Note: the PDK is modified. The flow below ran on ASAP7 with modified .lib files, in which the cells' delays, pin capacitances and power were randomly rescaled. The results are therefore not those of the original ASAP7. The other PDK files (.lef, .gds, wire RC) are unchanged.

$ cat config.mk
export PLATFORM = asap7
export DESIGN_NAME = bound_flasher_gen
export DESIGN_NICKNAME = d
export VERILOG_FILES = /design/src/rtl/bound_flasher_gen.sv
export SDC_FILE = /design/constraint.sdc
export NUM_CORES = 1
export LEC_CHECK = 0
export ABC_CLOCK_PERIOD_IN_PS = 1570
export BUFFER_PORTS_ARGS = -buffer_cell BUFx4_ASAP7_75t_R
export CELL_PAD_IN_SITES_DETAIL_PLACEMENT = 1
export CELL_PAD_IN_SITES_GLOBAL_PLACEMENT = 1
export CORE_AREA = 3 3 8.6 11.6
export CORNER = TC
export DETAILED_ROUTE_END_ITERATION = 8
export DIE_AREA = 0 0 11.6 14.6
export PLACE_DENSITY = 0.92
export SETUP_SLACK_MARGIN = 20.0
export SYNTH_ARGS = -nofsm -noshare
export SYNTH_HDL_FRONTEND = slang
export SYNTH_SLANG_ARGS = --single-unit
export TC_NLDM_LIB_FILES = /design/modified/asap7sc7p5t_AO_RVT_TT_nldm_211120.lib /design/modified/asap7sc7p5t_INVBUF_RVT_TT_nldm_220122.lib /design/modified/asap7sc7p5t_OA_RVT_TT_nldm_211120.lib /design/modified/asap7sc7p5t_SIMPLE_RVT_TT_nldm_211120.lib /design/modified/asap7sc7p5t_SEQ_RVT_TT_nldm_220123.lib
$ cat constraint.sdc
# times in ps, capacitances in fF
create_clock -name clk -period 1570 [get_ports clk]
set_clock_uncertainty 20 [all_clocks]
set_input_delay 235.5 -clock clk [delete_from_list [all_inputs] [get_ports clk]]
set_output_delay 235.5 -clock clk [all_outputs]
set_load 1 [all_outputs]
$ cat src/rtl/bound_flasher_gen.sv
// Thermometer LED bar sweeping through six on/off phases between two bounds, with flick kickback.
// Latency: level/phase/led/busy all update on the same step edge; no added pipeline delay.
// No backpressure: flick and repeat_mode are sampled only on prescaler step cycles, otherwise ignored.
module bound_flasher_gen #(
  parameter int N_LED    = 16,
  parameter int B1       = 5,
  parameter int B2       = 10,
  parameter int STEP_DIV = 1,
  localparam int LW      = $clog2(N_LED + 1)
) (
  input  logic             clk,
  input  logic             rst_n,
  input  logic             flick,
  input  logic             repeat_mode,
  output logic [N_LED-1:0] led,
  output logic [LW-1:0]    level,
  output logic [2:0]       phase,
  output logic             busy
);

  localparam int PW = (STEP_DIV > 1) ? $clog2(STEP_DIV) : 1;
  localparam logic [PW-1:0] PRESC_LAST = PW'(STEP_DIV - 1);

  localparam logic [LW-1:0] LV_B1   = LW'(B1);
  localparam logic [LW-1:0] LV_B1P1 = LW'(B1 + 1);
  localparam logic [LW-1:0] LV_B2   = LW'(B2);
  localparam logic [LW-1:0] LV_B2P1 = LW'(B2 + 1);
  localparam logic [LW-1:0] LV_TOP  = LW'(N_LED);

  // Reject illegal geometry at elaboration rather than build a bar that cannot sweep.
  if (N_LED < 4 || N_LED > 64) begin : g_chk_nled
    $error("bound_flasher_gen: N_LED must be in 4..64");
  end
  if (B1 < 0 || B1 >= B2) begin : g_chk_b1
    $error("bound_flasher_gen: need 0 <= B1 < B2");
  end
  if (B2 >= N_LED - 1) begin : g_chk_b2
    $error("bound_flasher_gen: need B2 < N_LED-1");
  end
  if (STEP_DIV < 1) begin : g_chk_div
    $error("bound_flasher_gen: STEP_DIV must be >= 1");
  end

  typedef enum logic [2:0] {
    IDLE    = 3'd0,
    ON_B1   = 3'd1,
    OFF_0   = 3'd2,
    ON_B2   = 3'd3,
    OFF_B1  = 3'd4,
    ON_TOP  = 3'd5,
    OFF_END = 3'd6
  } phase_t;

  phase_t            phase_q, phase_d;
  logic [LW-1:0]     level_q, level_d;
  logic [LW-1:0]     lvl_up, lvl_dn;
  logic [N_LED-1:0]  led_q, led_d;
  logic              busy_q, busy_d;
  logic [PW-1:0]     presc_q, presc_d;
  logic              step;

  // Free-running prescaler; the step strobe fires on its last count.
  always_comb begin
    step    = (presc_q == PRESC_LAST);
    presc_d = step ? '0 : presc_q + PW'(1);
  end

  // Next phase/level: saturating +/-1 per step, phase turns exactly at the bounds.
  always_comb begin
    phase_d = phase_q;
    level_d = level_q;
    lvl_up  = (level_q < LV_TOP) ? level_q + LW'(1) : level_q;
    lvl_dn  = (level_q != '0)    ? level_q - LW'(1) : level_q;
    if (step) begin
      case (phase_q)
        IDLE: begin
          level_d = '0;
          if (flick) phase_d = ON_B1;
        end
        ON_B1: begin
          level_d = lvl_up;
          if (lvl_up == LV_B1P1) phase_d = OFF_0;
        end
        OFF_0: begin
          level_d = lvl_dn;
          if (lvl_dn == '0) phase_d = ON_B2;
        end
        ON_B2: begin
          level_d = lvl_up;
          if (lvl_up == LV_B2P1) phase_d = OFF_B1;
        end
        OFF_B1: begin
          level_d = lvl_dn;
          if (lvl_dn == LV_B1) phase_d = flick ? ON_B2 : ON_TOP;
        end
        ON_TOP: begin
          level_d = lvl_up;
          if (lvl_up == LV_TOP) phase_d = OFF_END;
        end
        OFF_END: begin
          level_d = lvl_dn;
          if (lvl_dn == '0) begin
            phase_d = repeat_mode ? ON_B1 : IDLE;
          end else if (flick && (lvl_dn == LV_B2 || lvl_dn == LV_B1)) begin
            phase_d = ON_TOP;
          end
        end
        default: begin
          phase_d = IDLE;
          level_d = '0;
        end
      endcase
    end
  end

  // LED bar and busy flag are derived from the next state so they register alongside it.
  always_comb begin
    led_d = '0;
    for (int i = 0; i < N_LED; i++) begin
      led_d[i] = (level_d > LW'(i));
    end
    busy_d = (phase_d != IDLE);
  end

  // State and registered outputs; reset clears everything immediately.
  always_ff @(posedge clk or negedge rst_n) begin
    if (!rst_n) begin
      phase_q <= IDLE;
      level_q <= '0;
      led_q   <= '0;
      busy_q  <= 1'b0;
      presc_q <= '0;
    end else begin
      phase_q <= phase_d;
      level_q <= level_d;
      led_q   <= led_d;
      busy_q  <= busy_d;
      presc_q <= presc_d;
    end
  end

  assign led   = led_q;
  assign level = level_q;
  assign phase = phase_q;
  assign busy  = busy_q;

endmodule

$ cat asap7_excerpts/config.mk
# From asap7/config.mk (excerpt)
# The design's config.mk overrides what is set with ?=.
export DONT_USE_CELLS          = *x1p*_ASAP7* *xp*_ASAP7*
export DONT_USE_CELLS          += SDF* ICG*
export MIN_ROUTING_LAYER       ?= M2
export MIN_CLK_ROUTING_LAYER   ?= M4
export MAX_ROUTING_LAYER       ?= M7
$ cat asap7_excerpts/tech.lef
# From asap7/lef/asap7_tech_1x_201209.lef (excerpt)
LAYER M2
  TYPE ROUTING ;
  DIRECTION HORIZONTAL ;
  WIDTH 0.018 ;
  PITCH 0.045 0.036 ;
END M2
LAYER M3
  TYPE ROUTING ;
  DIRECTION VERTICAL ;
  PITCH 0.036 ;
  WIDTH 0.018 ;
END M3
LAYER M4
  TYPE ROUTING ;
  DIRECTION HORIZONTAL ;
  PITCH 0.048 ;
  WIDTH 0.024 ;
END M4
LAYER M5
  TYPE ROUTING ;
  DIRECTION VERTICAL ;
  PITCH 0.048 ;
  WIDTH 0.024 ;
END M5
LAYER M6
  TYPE ROUTING ;
  DIRECTION HORIZONTAL ;
  PITCH 0.064 ;
  WIDTH 0.032 ;
END M6
LAYER M7
  TYPE ROUTING ;
  DIRECTION VERTICAL ;
  PITCH 0.064 ;
  WIDTH 0.032 ;
  TYPE ROUTING ;
  DIRECTION VERTICAL ;
END M7
# From asap7/lef/asap7sc7p5t_28_R_1x_220121a.lef (excerpt)
SITE asap7sc7p5t
  CLASS CORE ;
  SIZE 0.054 BY 0.270 ;
END asap7sc7p5t
$ cat asap7_excerpts/setRC.tcl
# From asap7/setRC.tcl (excerpt)
# kohm/um and fF/um, for estimates until the routed wires are extracted.
set_layer_rc -layer M2 -resistance 4.62311E-02 -capacitance 1.84542E-01
set_layer_rc -layer M3 -resistance 3.63251E-02 -capacitance 1.53955E-01
set_layer_rc -layer M4 -resistance 2.03083E-02 -capacitance 1.89434E-01
set_layer_rc -layer M5 -resistance 1.93005E-02 -capacitance 1.71593E-01
set_layer_rc -layer M6 -resistance 1.18619E-02 -capacitance 1.76146E-01
set_layer_rc -layer M7 -resistance 1.25311E-02 -capacitance 1.47030E-01
set_wire_rc -signal -resistance 3.23151E-02 -capacitance 1.73323E-01
set_wire_rc -clock -resistance 5.13971E-02 -capacitance 1.44549E-01
$ cat asap7_excerpts/modified/cells.lib
/* Modified .lib (not the original ASAP7 values) */
/* Excerpt of the modified library that the flow read. It holds, for a selection of cell families,
   the type with the most total area after synthesis of the first run. It also covers part of the
   worst setup path after layout of the first run. Delay tables are given for some arcs of that
   path, cut to the rows and columns near its slews and loads. The other tables are samples, cut to
   their first index points. All files have the units and conditions of the first. Everything else
   is left out. */
/* /design/modified/asap7sc7p5t_AO_RVT_TT_nldm_211120.lib (modified) */
library (asap7sc7p5t_AO_RVT_TT_nldm_211120) {
  delay_model : table_lookup;
  capacitive_load_unit (1,ff);
  leakage_power_unit : "1pW";
  time_unit : "1ps";
  voltage_unit : "1V";
  nom_voltage : 0.7;
  lu_table_template (delay_template_7x7_x1) {
    variable_1 : input_net_transition;
    variable_2 : total_output_net_capacitance;
  }
  power_lut_template (power_template_7x7_x1) {
    variable_1 : input_transition_time;
    variable_2 : total_output_net_capacitance;
  }
  cell (AO211x2_ASAP7_75t_R) {
    area : 0.23328;
    leakage_power () {
      value : 127.68;
    }
    pin (Y) {
      direction : output;
      function : "(A1 * A2) + (B) + (C)";
      timing () {
        related_pin : "A1";
        timing_sense : positive_unate;
        timing_type : combinational;
        cell_rise (delay_template_7x7_x1) {
          index_1 ("5, 10");
          index_2 ("1.44, 2.88");
          values ( \
            "49.929, 57.1127", \
            "52.4626, 59.6885" \
          );
        }
      }
      internal_power () {
        related_pin : "C";
        when : "(!A1 * !A2 * !B)";
        rise_power (power_template_7x7_x1) {
          index_1 ("5, 10, 20");
          index_2 ("1.44, 2.88, 5.76");
          values ( \
            "0.115644, 0.121776, 0.128404", \
            "0.109988, 0.115948, 0.122496", \
            "0.102415, 0.106524, 0.112414" \
          );
        }
      }
    }
    pin (A1) {
      direction : input;
      capacitance : 1.21223;
    }
    pin (A2) {
      direction : input;
      capacitance : 1.1422;
    }
    pin (B) {
      direction : input;
      capacitance : 1.09898;
    }
    pin (C) {
      direction : input;
      capacitance : 1.15222;
    }
  }
}
/* /design/modified/asap7sc7p5t_INVBUF_RVT_TT_nldm_220122.lib (modified) */
library (asap7sc7p5t_INVBUF_RVT_TT_nldm_211120) {
  lu_table_template (delay_template_7x7_x1) {
    variable_1 : input_net_transition;
    variable_2 : total_output_net_capacitance;
  }
  power_lut_template (power_template_7x7_x1) {
    variable_1 : input_transition_time;
    variable_2 : total_output_net_capacitance;
  }
  cell (BUFx4_ASAP7_75t_R) {
    area : 0.10206;
    pin (Y) {
      direction : output;
      function : "A";
      timing () {
        related_pin : "A";
        timing_sense : positive_unate;
        timing_type : combinational;
        cell_fall (delay_template_7x7_x1) {
          index_1 ("40, 80, 160");
          index_2 ("2.88, 5.76");
          values ( \
            "63.0368, 68.9226", \
            "82.5712, 88.824", \
            "109.271, 116.245" \
          );
        }
      }
    }
    pin (A) {
      direction : input;
      capacitance : 0.522588;
    }
  }
  cell (BUFx6f_ASAP7_75t_R) {
    area : 0.1458;
    leakage_power () {
      value : 188.265;
    }
    pin (Y) {
      direction : output;
      function : "A";
    }
    pin (A) {
      direction : input;
      capacitance : 1.16678;
    }
  }
  cell (INVx1_ASAP7_75t_R) {
    area : 0.04374;
    leakage_power () {
      value : 26.091;
    }
    pin (Y) {
      direction : output;
      function : "!A";
      timing () {
        related_pin : "A";
        timing_sense : negative_unate;
        timing_type : combinational;
        cell_fall (delay_template_7x7_x1) {
          index_1 ("80, 160");
          index_2 ("2.88, 5.76, 11.52");
          values ( \
            "38.1761, 54.2139, 78.2416", \
            "51.0203, 73.2875, 105.949" \
          );
        }
      }
      internal_power () {
        related_pin : "A";
        rise_power (power_template_7x7_x1) {
          index_1 ("5, 10, 20");
          index_2 ("0.72, 1.44");
          values ( \
            "0.0972608, 0.0998056", \
            "0.0929896, 0.0953904", \
            "0.091492, 0.0930096" \
          );
        }
      }
    }
    pin (A) {
      direction : input;
      capacitance : 0.781109;
    }
  }
}
/* /design/modified/asap7sc7p5t_OA_RVT_TT_nldm_211120.lib (modified) */
library (asap7sc7p5t_OA_RVT_TT_nldm_211120) {
  lu_table_template (delay_template_7x7_x1) {
    variable_1 : input_net_transition;
    variable_2 : total_output_net_capacitance;
  }
  cell (OA21x2_ASAP7_75t_R) {
    area : 0.10206;
    leakage_power () {
      value : 85.3546;
    }
    pin (Y) {
      direction : output;
      function : "(A1 * B) + (A2 * B)";
      timing () {
        related_pin : "A1";
        timing_sense : positive_unate;
        timing_type : combinational;
        cell_rise (delay_template_7x7_x1) {
          index_1 ("5, 10, 20");
          index_2 ("1.44, 2.88, 5.76");
          values ( \
            "24.8212, 29.161, 36.6934", \
            "26.6109, 30.9477, 38.4708", \
            "30.5063, 34.7773, 42.3136" \
          );
        }
      }
    }
    pin (A1) {
      direction : input;
      capacitance : 0.482575;
    }
    pin (A2) {
      direction : input;
      capacitance : 0.508855;
    }
    pin (B) {
      direction : input;
      capacitance : 0.498209;
    }
  }
}
/* /design/modified/asap7sc7p5t_SIMPLE_RVT_TT_nldm_211120.lib (modified) */
library (asap7sc7p5t_SIMPLE_RVT_TT_nldm_211120) {
  lu_table_template (delay_template_7x7_x1) {
    variable_1 : input_net_transition;
    variable_2 : total_output_net_capacitance;
  }
  cell (AND2x2_ASAP7_75t_R) {
    area : 0.08748;
    leakage_power () {
      value : 107.846;
    }
    pin (Y) {
      direction : output;
      function : "(A * B)";
      timing () {
        related_pin : "A";
        timing_sense : positive_unate;
        timing_type : combinational;
        cell_rise (delay_template_7x7_x1) {
          index_1 ("5, 10, 20");
          index_2 ("1.44, 2.88, 5.76");
          values ( \
            "21.3875, 25.3314, 32.1834", \
            "22.7207, 26.6527, 33.5311", \
            "25.2616, 29.1868, 36.0477" \
          );
        }
      }
    }
    pin (A) {
      direction : input;
      capacitance : 0.550992;
    }
    pin (B) {
      direction : input;
      capacitance : 0.600007;
    }
  }
  cell (NAND2x1_ASAP7_75t_R) {
    area : 0.08748;
    leakage_power () {
      value : 43.793;
    }
    pin (Y) {
      direction : output;
      function : "(!A) + (!B)";
      timing () {
        related_pin : "A";
        timing_sense : negative_unate;
        timing_type : combinational;
        cell_rise (delay_template_7x7_x1) {
          index_1 ("5, 10, 20");
          index_2 ("0.72, 1.44, 2.88");
          values ( \
            "19.0939, 24.548, 35.186", \
            "22.2502, 27.8834, 38.4858", \
            "28.9813, 34.5083, 45.2421" \
          );
        }
      }
    }
    pin (A) {
      direction : input;
      capacitance : 1.30704;
    }
    pin (B) {
      direction : input;
      capacitance : 1.30724;
    }
  }
  cell (NOR2x1_ASAP7_75t_R) {
    area : 0.08748;
    leakage_power () {
      value : 42.6727;
    }
    pin (Y) {
      direction : output;
      function : "(!A * !B)";
      timing () {
        related_pin : "A";
        timing_sense : negative_unate;
        timing_type : combinational;
        cell_rise (delay_template_7x7_x1) {
          index_1 ("5, 10, 20");
          index_2 ("0.72, 1.44, 2.88");
          values ( \
            "12.7247, 16.5714, 24.1493", \
            "14.7862, 18.6633, 26.2806", \
            "18.0593, 22.3734, 30.0317" \
          );
        }
      }
    }
    pin (A) {
      direction : input;
      capacitance : 1.2517;
    }
    pin (B) {
      direction : input;
      capacitance : 1.27147;
    }
  }
  cell (OR3x1_ASAP7_75t_R) {
    area : 0.08748;
    leakage_power () {
      value : 74.0899;
    }
    pin (Y) {
      direction : output;
      function : "(A) + (B) + (C)";
      timing () {
        related_pin : "A";
        timing_sense : positive_unate;
        timing_type : combinational;
        cell_rise (delay_template_7x7_x1) {
          index_1 ("5, 10, 20");
          index_2 ("0.72, 1.44");
          values ( \
            "20.6223, 25.3657", \
            "23.2196, 27.9541", \
            "27.6759, 32.4218" \
          );
        }
      }
    }
    pin (A) {
      direction : input;
      capacitance : 0.727556;
    }
    pin (B) {
      direction : input;
      capacitance : 0.680266;
    }
    pin (C) {
      direction : input;
      capacitance : 0.680618;
    }
  }
  cell (TIEHIx1_ASAP7_75t_R) {
    area : 0.04374;
    leakage_power () {
      value : 0.385807;
    }
    pin (H) {
      direction : output;
      function : "1";
    }
  }
  cell (XNOR2x2_ASAP7_75t_R) {
    area : 0.16038;
    leakage_power () {
      value : 130.095;
    }
    pin (Y) {
      direction : output;
      function : "(A * B) + (!A * !B)";
      timing () {
        related_pin : "A";
        timing_sense : positive_unate;
        timing_type : combinational;
        when : "B";
        cell_rise (delay_template_7x7_x1) {
          index_1 ("5, 10");
          index_2 ("1.44, 2.88, 5.76");
          values ( \
            "30.1645, 35.2553, 43.9976", \
            "31.755, 36.845, 45.5891" \
          );
        }
      }
    }
    pin (A) {
      direction : input;
      capacitance : 1.29363;
    }
    pin (B) {
      direction : input;
      capacitance : 1.25066;
    }
  }
}
/* /design/modified/asap7sc7p5t_SEQ_RVT_TT_nldm_220123.lib (modified) */
library (asap7sc7p5t_SEQ_RVT_TT_nldm_220123) {
  lu_table_template (delay_template_7x7) {
    variable_1 : input_net_transition;
    variable_2 : total_output_net_capacitance;
  }
  power_lut_template (passive_power_template_7x1) {
    variable_1 : input_transition_time;
  }
  cell (DFFASRHQNx1_ASAP7_75t_R) {
    area : 0.37908;
    leakage_power () {
      value : 222.187;
    }
    pin (QN) {
      direction : output;
      function : "IQN";
      timing () {
        related_pin : "CLK";
        timing_sense : non_unate;
        timing_type : rising_edge;
        cell_rise (delay_template_7x7) {
          index_1 ("40, 80");
          index_2 ("5.76, 11.52");
          values ( \
            "125.685, 159.67", \
            "136.748, 170.758" \
          );
        }
      }
    }
    pin (CLK) {
      direction : input;
      capacitance : 0.536963;
      internal_power () {
        when : "(!D * !RESETN * !SETN * !QN)";
        rise_power (passive_power_template_7x1) {
          index_1 ("5, 10");
          values ( \
            "0.213611, 0.211286" \
          );
        }
      }
    }
    pin (D) {
      direction : input;
      capacitance : 0.651548;
    }
    pin (RESETN) {
      direction : input;
      capacitance : 0.858156;
    }
    pin (SETN) {
      direction : input;
      capacitance : 1.25216;
    }
    ff (IQN,IQNN) {
      clear : "!SETN";
      clocked_on : "CLK";
      next_state : "!D";
      preset : "!RESETN";
    }
  }
}
(results with the modified .lib)
-- The excerpt's cells in the synthesized netlist of the first run
- cells by type (cell ; number ; area (um2)):
    DFFASRHQNx1 ; 24 ; 9.098
    INVx1 ; 22 ; 0.962
    AO211x2 ; 4 ; 0.933
    OR3x1 ; 10 ; 0.875
    BUFx6f ; 5 ; 0.729
    AND2x2 ; 7 ; 0.612
    OA21x2 ; 5 ; 0.510
    NAND2x1 ; 5 ; 0.437
    NOR2x1 ; 5 ; 0.437
    XNOR2x2 ; 1 ; 0.160
    TIEHIx1 ; 1 ; 0.044
    types not in the excerpt (22) ; 65 ; 6.809
    all cells ; 154 ; 21.608

-- Worst setup path after layout of the first run, arc by arc
Extracted parasitics: loads include the wires, and delays are computed at the effective capacitance, not at the whole load.
- path kind: flip-flop to output port
- clock arrival at the launching flip-flop: 81.3 ps
- arc by arc (cell ; timing arc ; transitions ; wire delay to the input (ps) ; input slew (ps) ; output load (fF) ; arc delay (ps)):
    DFFASRHQNx1 ; CLK -> QN ; rise -> rise ; 0.0 ; 62.8 ; 9.60 ; 153.4
    INVx1 ; A -> Y ; rise -> fall ; 1.3 ; 140.2 ; 8.35 ; 82.0
    BUFx4 ; A -> Y ; fall -> fall ; 0.7 ; 103.4 ; 1.53 ; 87.3
- arrival: 406.3 ps
- data required time: 1314.5 ps
- slack: 908.2 ps

(results with the modified .lib)
==> impl_metrics.yaml, run 1 <==
logic_synthesis:
  synthCells: 154
  ys_ff_latch: 24
  avgSynthCellArea_sq_um: 0.1403
  ys.flop_type: "DFFASRHQNx1"
  yosysWarnings: 1
  netlist_area_sq_um: 21.61
  synthArstFlopShare_pct: 100.0
  yosysSeqAreaShare_pct: 42.11
  synth_cell_types: 33
detailed_routing:
  drtIter0Drc: 40
  antenna_left: 0
  viasPerCell: 5.929
  wl_per_cell_um: 1.870
  remaining_drc_errors: 0
  first_pass_iters: 2
  drt-total-wl_um: 473
  vias: 1500
global_route:
  grtUsageTotal_pct: 3.392
  overflow: 0
  grt_max_degree: 25
  first_global_vias: 1487
  grt_first_pass_wirelength_um: 748
clock_network:
  cts_setup_buffers: 0
  cts_root_buf: "BUFx2"
  clk_latency_ps: 83
  cts_buffers: 3
  clock_sinks: 24
  clock_path_buffers: 2
  cts-htree-levels: 1
  holdBufCountCts: 0
  cts_tree: "done"
  post_cts_resized: 0
  path_clk_slew_ps: 65
critical_path:
  worstPathMaxFanout: 11
  path_delay_family: "buffers and inverters"
  slowest_delay_ps: 153
  cp.arrival_ps: 406
  start_kind: "register"
  critical_path_class: "reg -> out"
  critPathRequiredTime_ps: 1315
  cp_num_buf_inv: 2
  worst_path_max_delay_cell: "DFFASRHQNx1"
  path_cells: "INVx1 > BUFx4"
  crit_path_end_kind: "output port"
timing:
  drv_slew: 0
  period_minus_slack_ps: 661.8
  max_slew_margin_pct: 40.00
  rsz0062_at_grt: "false"
  max_freq_mhz: 1511
  whs_ps: 134.1
  finalSetupViolCount: 0
  hold_viol: 0
  final.period_utilization_pct: 42.15
  final.setup.tns_ps: 0
  worst_pin_slew_ps: 192.0
floorplan:
  fp.coreArea_sq_um: 45.05
  ios: 29
  fp.dieH_um: 14.60
  dieArea_sq_um: 169.4
  start_util_pct: 47.96
  die_w_um: 11.60
  rows: 30
layout:
  regArea_sq_um: 9.098
  fin_cells: 253
  syn2layout_area_growth_pct: 19.63
  drive_above_1_share_pct: 34.20
  final_cell_mix: "BUFx4, DFFASRHQNx1, TIEHIx1, INVx1, OR3x1"
  num_antenna_cells: 0
  multi_input_area_sq_um: 9.725
  layout_commonest_cell: "BUFx4"
  fill_cells: 327
  final_net_count: 199
placed_design:
  hpwl_um: 394.3
  numPortBuffers: 28
  dpl.cell_count: 250
  routabilityCongestion: 0.5292
flow_run:
  max-cap-violations: 0
pwr:
  power_leakage_nw: 14.33
  pwr_density_cell_mw_per_mm2: 605.1
  vdd_drop_max_uv: 440.3
min_path:
  hold_path_class: "in -> async"
outcome:
  status: "finished clean"
cells by family (layout without fill, tap and decap cells):
family | count (synthesis) | after routing | synth area share [%]
compound gates | 32 | 32 | 19.57
xor+xnor | 1 | 1 | 0.7422
buf+inv | 40 | 56 | 12.69
flops | 24 | 24 | 42.11
other cells | 1 | 24 | 0.2024
simple gates | 56 | 56 | 24.70
through the flow:
stage	power (mW)	util [%]	cell area [sq um]	worst slack, ps
3_3_place_gp	0.009414	56.89	25.63	991.8
5_1_grt	0.01630	57.38	25.85	894.8
6_report	0.01564	57.38	25.85	908.2
2_1_floorplan	0.008889	-	22.61	1047
4_1_cts	0.01573	57.38	25.85	908.1
3_5_place_dp	0.009429	56.89	25.63	983.6
report_power, final:
group          switching (mW)  internal [mW]
Combinational        0.000947       0.000143
Clock                 0.00535        0.00117
Sequential                  0        0.00802
synth_stat cells, types with 4 or more instances:
cell / count / share of area, %
DFFASRHQNx1: 24 / 42
INVx1: 22 / 4.5
OR3x1: 10 / 4.0
AND2x2: 7 / 2.8
AND3x1: 7 / 2.8
OR2x2: 7 / 2.8
AO21x1: 6 / 2.4
AND4x1: 5 / 2.4
BUFx2: 5 / 1.7
BUFx6f: 5 / 3.4
NAND2x1: 5 / 2.0
NOR2x1: 5 / 2.0
OA21x2: 5 / 2.4
AO211x2: 4 / 4.3
AO32x1: 4 / 2.2
OA211x2: 4 / 2.2
flip-flops by register name (all words and copies together), names as in the netlist:
name and count:
level 4, led 16, phase 3, busy 1
final cells by class:
type                    instances  area share [%]
clock buffers                   3          0.8460
inverters                      25           4.456
multi-input cells              89           37.62
flip-flops and latches         24           35.19
well taps                      60           6.768
tie cells                      24           4.061
repair buffers                 28           11.05
final timing paths:
| kind | cells after the start | start | to | slack (ps) |
|---|---|---|---|---|
| worst max-delay path | 2 | led[15] | level[4] | 908 |
| worst min-delay path | 1 | rst_n | led[9] | 134 |
| worst max register to register | 5 | level[0] | led[2] | 967 |
| worst min register to register | 2 | phase[1] | phase[2] | 153 |
| max in group asynchronous | 1 | rst_n | phase[1] | 1359 |
| min in group clk | 2 | phase[1] | phase[2] | 153 |
per-layer routing:
layer	GRT usage (%)	wire length [um]	share of wire, %	vias up
M7	0	0	0	-
M6	0	0	0	0
M5	1.404	14	3.0	0
M4	1.704	55	12	9
M3	7.932	261	55	67
M2	5.313	141	30	842
M1	-	-	-	582
Power figures use the tool's default switching activity.
==> run 2, diff against run 1 <==
Settings changed: ABC_CLOCK_PERIOD_IN_PS 1570 to 650, CORE_AREA 3 3 8.6 11.6 to 3 3 8.8 11.8, DIE_AREA 0 0 11.6 14.6 to 0 0 11.8 14.8, PLACE_DENSITY 0.92 to 0.89.
Clock period 1570 ps to 650 ps, I/O delays scaled along.
(results with the modified .lib)
==> impl_metrics.yaml, run 2 (same netlist as run 1, synthesis figures left out) <==
outcome:
  status: "finished clean"
global_route:
  grt_max_degree: 25
  grtUsageTotal_pct: 3.414
  grt_first_pass_wirelength_um: 758
  overflow: 0
  first_global_vias: 1486
clock_network:
  cts_setup_buffers: 0
  clock_path_buffers: 2
  cts-htree-levels: 1
  clock_sinks: 24
  path_clk_slew_ps: 67
  holdBufCountCts: 1
  cts_tree: "done"
  cts_root_buf: "BUFx2"
  post_cts_resized: 0
  cts_buffers: 3
  clk_latency_ps: 83
detailed_routing:
  antenna_left: 0
  first_pass_iters: 4
  viasPerCell: 5.881
  m2_length_um: 150
  m3WireLength_um: 252
  drt-total-wl_um: 480
  wl_per_cell_um: 1.846
  drtIter0Drc: 55
  remaining_drc_errors: 0
  vias: 1529
  m4_length_um: 60
floorplan:
  start_util_pct: 45.10
  rows: 31
  fp.dieH_um: 14.80
  dieArea_sq_um: 174.6
  die_w_um: 11.80
  fp.coreArea_sq_um: 47.91
  ios: 29
flow_run:
  max-cap-violations: 0
critical_path:
  start_kind: "register"
  cp.arrival_ps: 606
  critical_path_class: "reg -> reg"
  worstPathMaxFanout: 12
  timing.rr.start: "phase[2]"
  crit_path_end_kind: "register"
  critical_path.startpoint: "phase[2]"
  ff2ff_path_depth: 5
  critPathRequiredTime_ps: 687
pwr:
  pwr_density_cell_mw_per_mm2: 1447
  vdd_drop_max_uv: 1220
  power_leakage_nw: 14.75
placed_design:
  numPortBuffers: 28
  hpwl_um: 401.1
  routabilityCongestion: 0.4980
  place_ws_ps: 97.26
layout:
  final_cell_mix: "BUFx4, DFFASRHQNx1, TIEHIx1, INVx1, OR3x1"
  drive_above_1_share_pct: 35.86
  largest_register_ff_count: 16
  num_antenna_cells: 0
  syn2layout_area_growth_pct: 21.86
  layout_commonest_cell: "BUFx4"
  final_net_count: 204
timing:
  max_slew_margin_pct: 44.29
  max_freq_mhz: 1756
  finalSetupViolCount: 0
  drv_slew: 0
  period_minus_slack_ps: 569.4
  final.setup.tns_ps: 0
  worst_pin_slew_ps: 178.3
  fin_ws_ps: 80.56
  hold_viol: 0
  rsz0062_at_grt: "false"
  final.period_utilization_pct: 87.61
min_path:
  hold_path_class: "in -> async"
## run 2: cell count changes in the layout (fill, tap and decap cells not counted), sizes merged
cell	delta
BUF	+5
## run 2: area by class of cell
class	instances	area [sq um]
inverters	25	1.152
well taps	62	1.808
multi-input cells	89	9.725
fillers	346	21.58
repair buffers	33	3.281
tie cells	24	1.050
flip-flops and latches	24	9.098
clock buffers	3	0.2187
## run 2: worst max-delay path, stage by stage (launching register included)
cell and delay, ps:
DFFASRHQNx1 143, NOR2x1 62, OR5x1 104, AOI21x1 42, OR2x2 89, AO211x2 79
## run 2: path summary, 6_finish.rpt
path | end | slack, ps
worst min register to register | level[0] | 149
min in group clk | phase[0] | 92
max in group asynchronous | level[2] | 549
worst max register to register | led[6] | 81
worst min-delay path | led[8] | 21
worst max-delay path | led[6] | 81
## run 2: stage by stage
step                      hold slack, ps  power [mW]  cells  instance area (sq um)  util, %
after CTS                          22.28     0.03869    260                  26.33    54.96
after detailed placement           102.5     0.02277    256                  26.04    54.35
after global placement             102.4     0.02273    256                  26.04    54.35
final                              21.49     0.03810    260                  26.33    54.96
after floorplan                    47.87     0.02145    177                  22.61        -
after global routing               15.35     0.04024    260                  26.33    54.96
## run 2: layer usage
metal	vias up	global-route usage (%)	share of wire [%]
M6	0	0	0
M5	0	1.466	3.5
M2	845	5.937	31
M3	80	7.311	53
M4	12	1.873	13
M1	592	-	-
M7	-	0	0
## run 2: power breakdown
| part | total (mW) | internal, mW | switching (mW) |
|---|---|---|---|
| logic | 0.00268 | 0.000391 | 0.00228 |
| clock network | 0.0160 | 0.00282 | 0.0132 |
| registers | 0.0194 | 0.0194 | 0 |
| total | 0.0381 | 0.0226 | 0.0155 |
==> run 3, diff against run 2 <==
Settings changed: CORE_AREA 3 3 8.8 11.8 to 1 1 6.8 9.8, DIE_AREA 0 0 11.8 14.8 to 0 0 7.8 10.8.
(results with the modified .lib)
==> impl_metrics.yaml, run 3 (same netlist as run 1, synthesis figures left out) <==
global_route:
  grt_max_degree: 25
  overflow: 0
  first_global_vias: 1529
  grt_first_pass_wirelength_um: 697
  grtUsageTotal_pct: 6.554
clock_network:
  clock_sinks: 24
  cts_tree: "done"
  clk_latency_ps: 87
  path_clk_slew_ps: 75
  cts-htree-levels: 1
  clock_path_buffers: 2
  cts_root_buf: "BUFx2"
  cts_buffers: 3
placed_design:
  routabilityCongestion: 0.5262
  place_ws_ps: 88.63
  dpl.cell_count: 259
  placedInstanceArea_sq_um: 26.19
  hpwl_um: 338.4
  numPortBuffers: 28
layout:
  largest_register_ff_count: 16
  fin_cells: 264
  final_cell_mix: "BUFx4, DFFASRHQNx1, TIEHIx1, INVx1, OR3x1"
  final_cell_area_sq_um: 26.55
  fin_util_pct: 53.69
  drive_above_1_share_pct: 36.50
  syn2layout_area_growth_pct: 22.87
  layout_commonest_cell: "BUFx4"
  num_antenna_cells: 0
  final_net_count: 205
floorplan:
  fp.coreArea_sq_um: 49.46
  rows: 32
  ios: 29
  dieArea_sq_um: 84.24
  start_util_pct: 43.69
  fp.dieH_um: 10.80
  die_w_um: 7.800
min_path:
  hold_path_class: "in -> async"
critical_path:
  worstReg2RegEnd: "led[4]"
  slowest_delay_ps: 147
  crit_path_end_kind: "register"
  timing.rr.start: "phase[2]"
  cp.arrival_ps: 616
  r2r_setup_slack_ps: 75
  ff2ff_path_depth: 5
  critical_path_class: "reg -> reg"
  worstPathMaxFanout: 12
  start_kind: "register"
  critPathRequiredTime_ps: 692
  worst_path_max_delay_cell: "DFFASRHQNx1"
  path_delay_family: "simple AND/OR/NAND/NOR gates"
  cp_num_buf_inv: 0
  path_cells: "NOR2x1 > OR5x1 > AOI21x1 > OR2x2 > AO211x2"
pwr:
  vdd_drop_max_uv: 1263
  power_leakage_nw: 14.89
  p_total_mw: 0.04036
  pwr_density_cell_mw_per_mm2: 1520
timing:
  whs_ps: 14.90
  final.setup.tns_ps: 0
  worst_pin_slew_ps: 166.1
  fin_ws_ps: 75.18
  max_freq_mhz: 1740
  hold_viol: 0
  max_slew_margin_pct: 48.10
  rsz0062_at_grt: "false"
  final.period_utilization_pct: 88.43
  drv_slew: 0
  finalSetupViolCount: 0
  period_minus_slack_ps: 574.8
flow_run:
  max-cap-violations: 0
detailed_routing:
  wl_per_cell_um: 1.587
  m2_length_um: 127
  viasPerCell: 5.837
  drtIter0Drc: 36
  vias: 1541
  m3WireLength_um: 247
  first_pass_iters: 2
  remaining_drc_errors: 0
  antenna_left: 0
  m4_length_um: 28
  drt-total-wl_um: 419
outcome:
  status: "finished clean"
## run 3: changes by cell type in the layout (fill, tap and decap cells not counted)
cell and delta:
BUFx3 +1, INVx3 +1
## run 3: final cells by class
cell class                      count  area [sq um]
Tie cell                           24         1.050
Clock inverter                      1       0.07290
Multi-Input combinational cell     89         9.725
Fill cell                         366         22.91
Timing Repair Buffer               34         3.368
Clock buffer                        3        0.2187
Sequential cell                    24         9.098
Inverter                           25         1.152
Tap cell                           64         1.866
## run 3: metal layers
metal | share of wire, % | GRT usage (%) | vias to the layer above
M3 | 59 | 15.78 | 66
M2 | 30 | 11.48 | 867
M1 | - | - | 595
M6 | 0 | 0 | 0
M7 | 0 | 0 | -
M5 | 3.8 | 2.802 | 0
M4 | 6.7 | 1.414 | 13
## run 3: where the power goes
group	total, mW	switching (mW)	leakage (nW)	internal (mW)
Combinational	0.00268	0.00228	12.1	0.000391
Clock	0.0183	0.0149	0.133	0.00342
Sequential	0.0194	0	2.69	0.0194
Total	0.0404	0.0171	14.9	0.0232
## run 3: worst max path at each step
stage	from	endpoint	slack [ps]	cells after the start
2_1_floorplan	level[1]	led[4]	127	8
3_3_place_gp	phase[2]	led[5]	89	5
3_5_place_dp	phase[2]	led[4]	89	5
4_1_cts	phase[2]	led[4]	76	5
5_1_grt	phase[2]	led[4]	61	5
6_report	phase[2]	led[4]	75	5
## run 3: repair_timing
| action | 4_1_cts | 5_1_grt |
|---|---|---|
| setup buffers | 0 | 0 |
| gates resized for setup | 0 | 0 |
| hold buffers | 1 | 0 |
| hold endpoints to repair | 24 | 0 |
## run 3: worst register-to-register path, stage by stage, from the launching register on
cell and delay [ps]:
DFFASRHQNx1 147, NOR2x1 66, OR5x1 105, AOI21x1 43, OR2x2 90, AO211x2 79
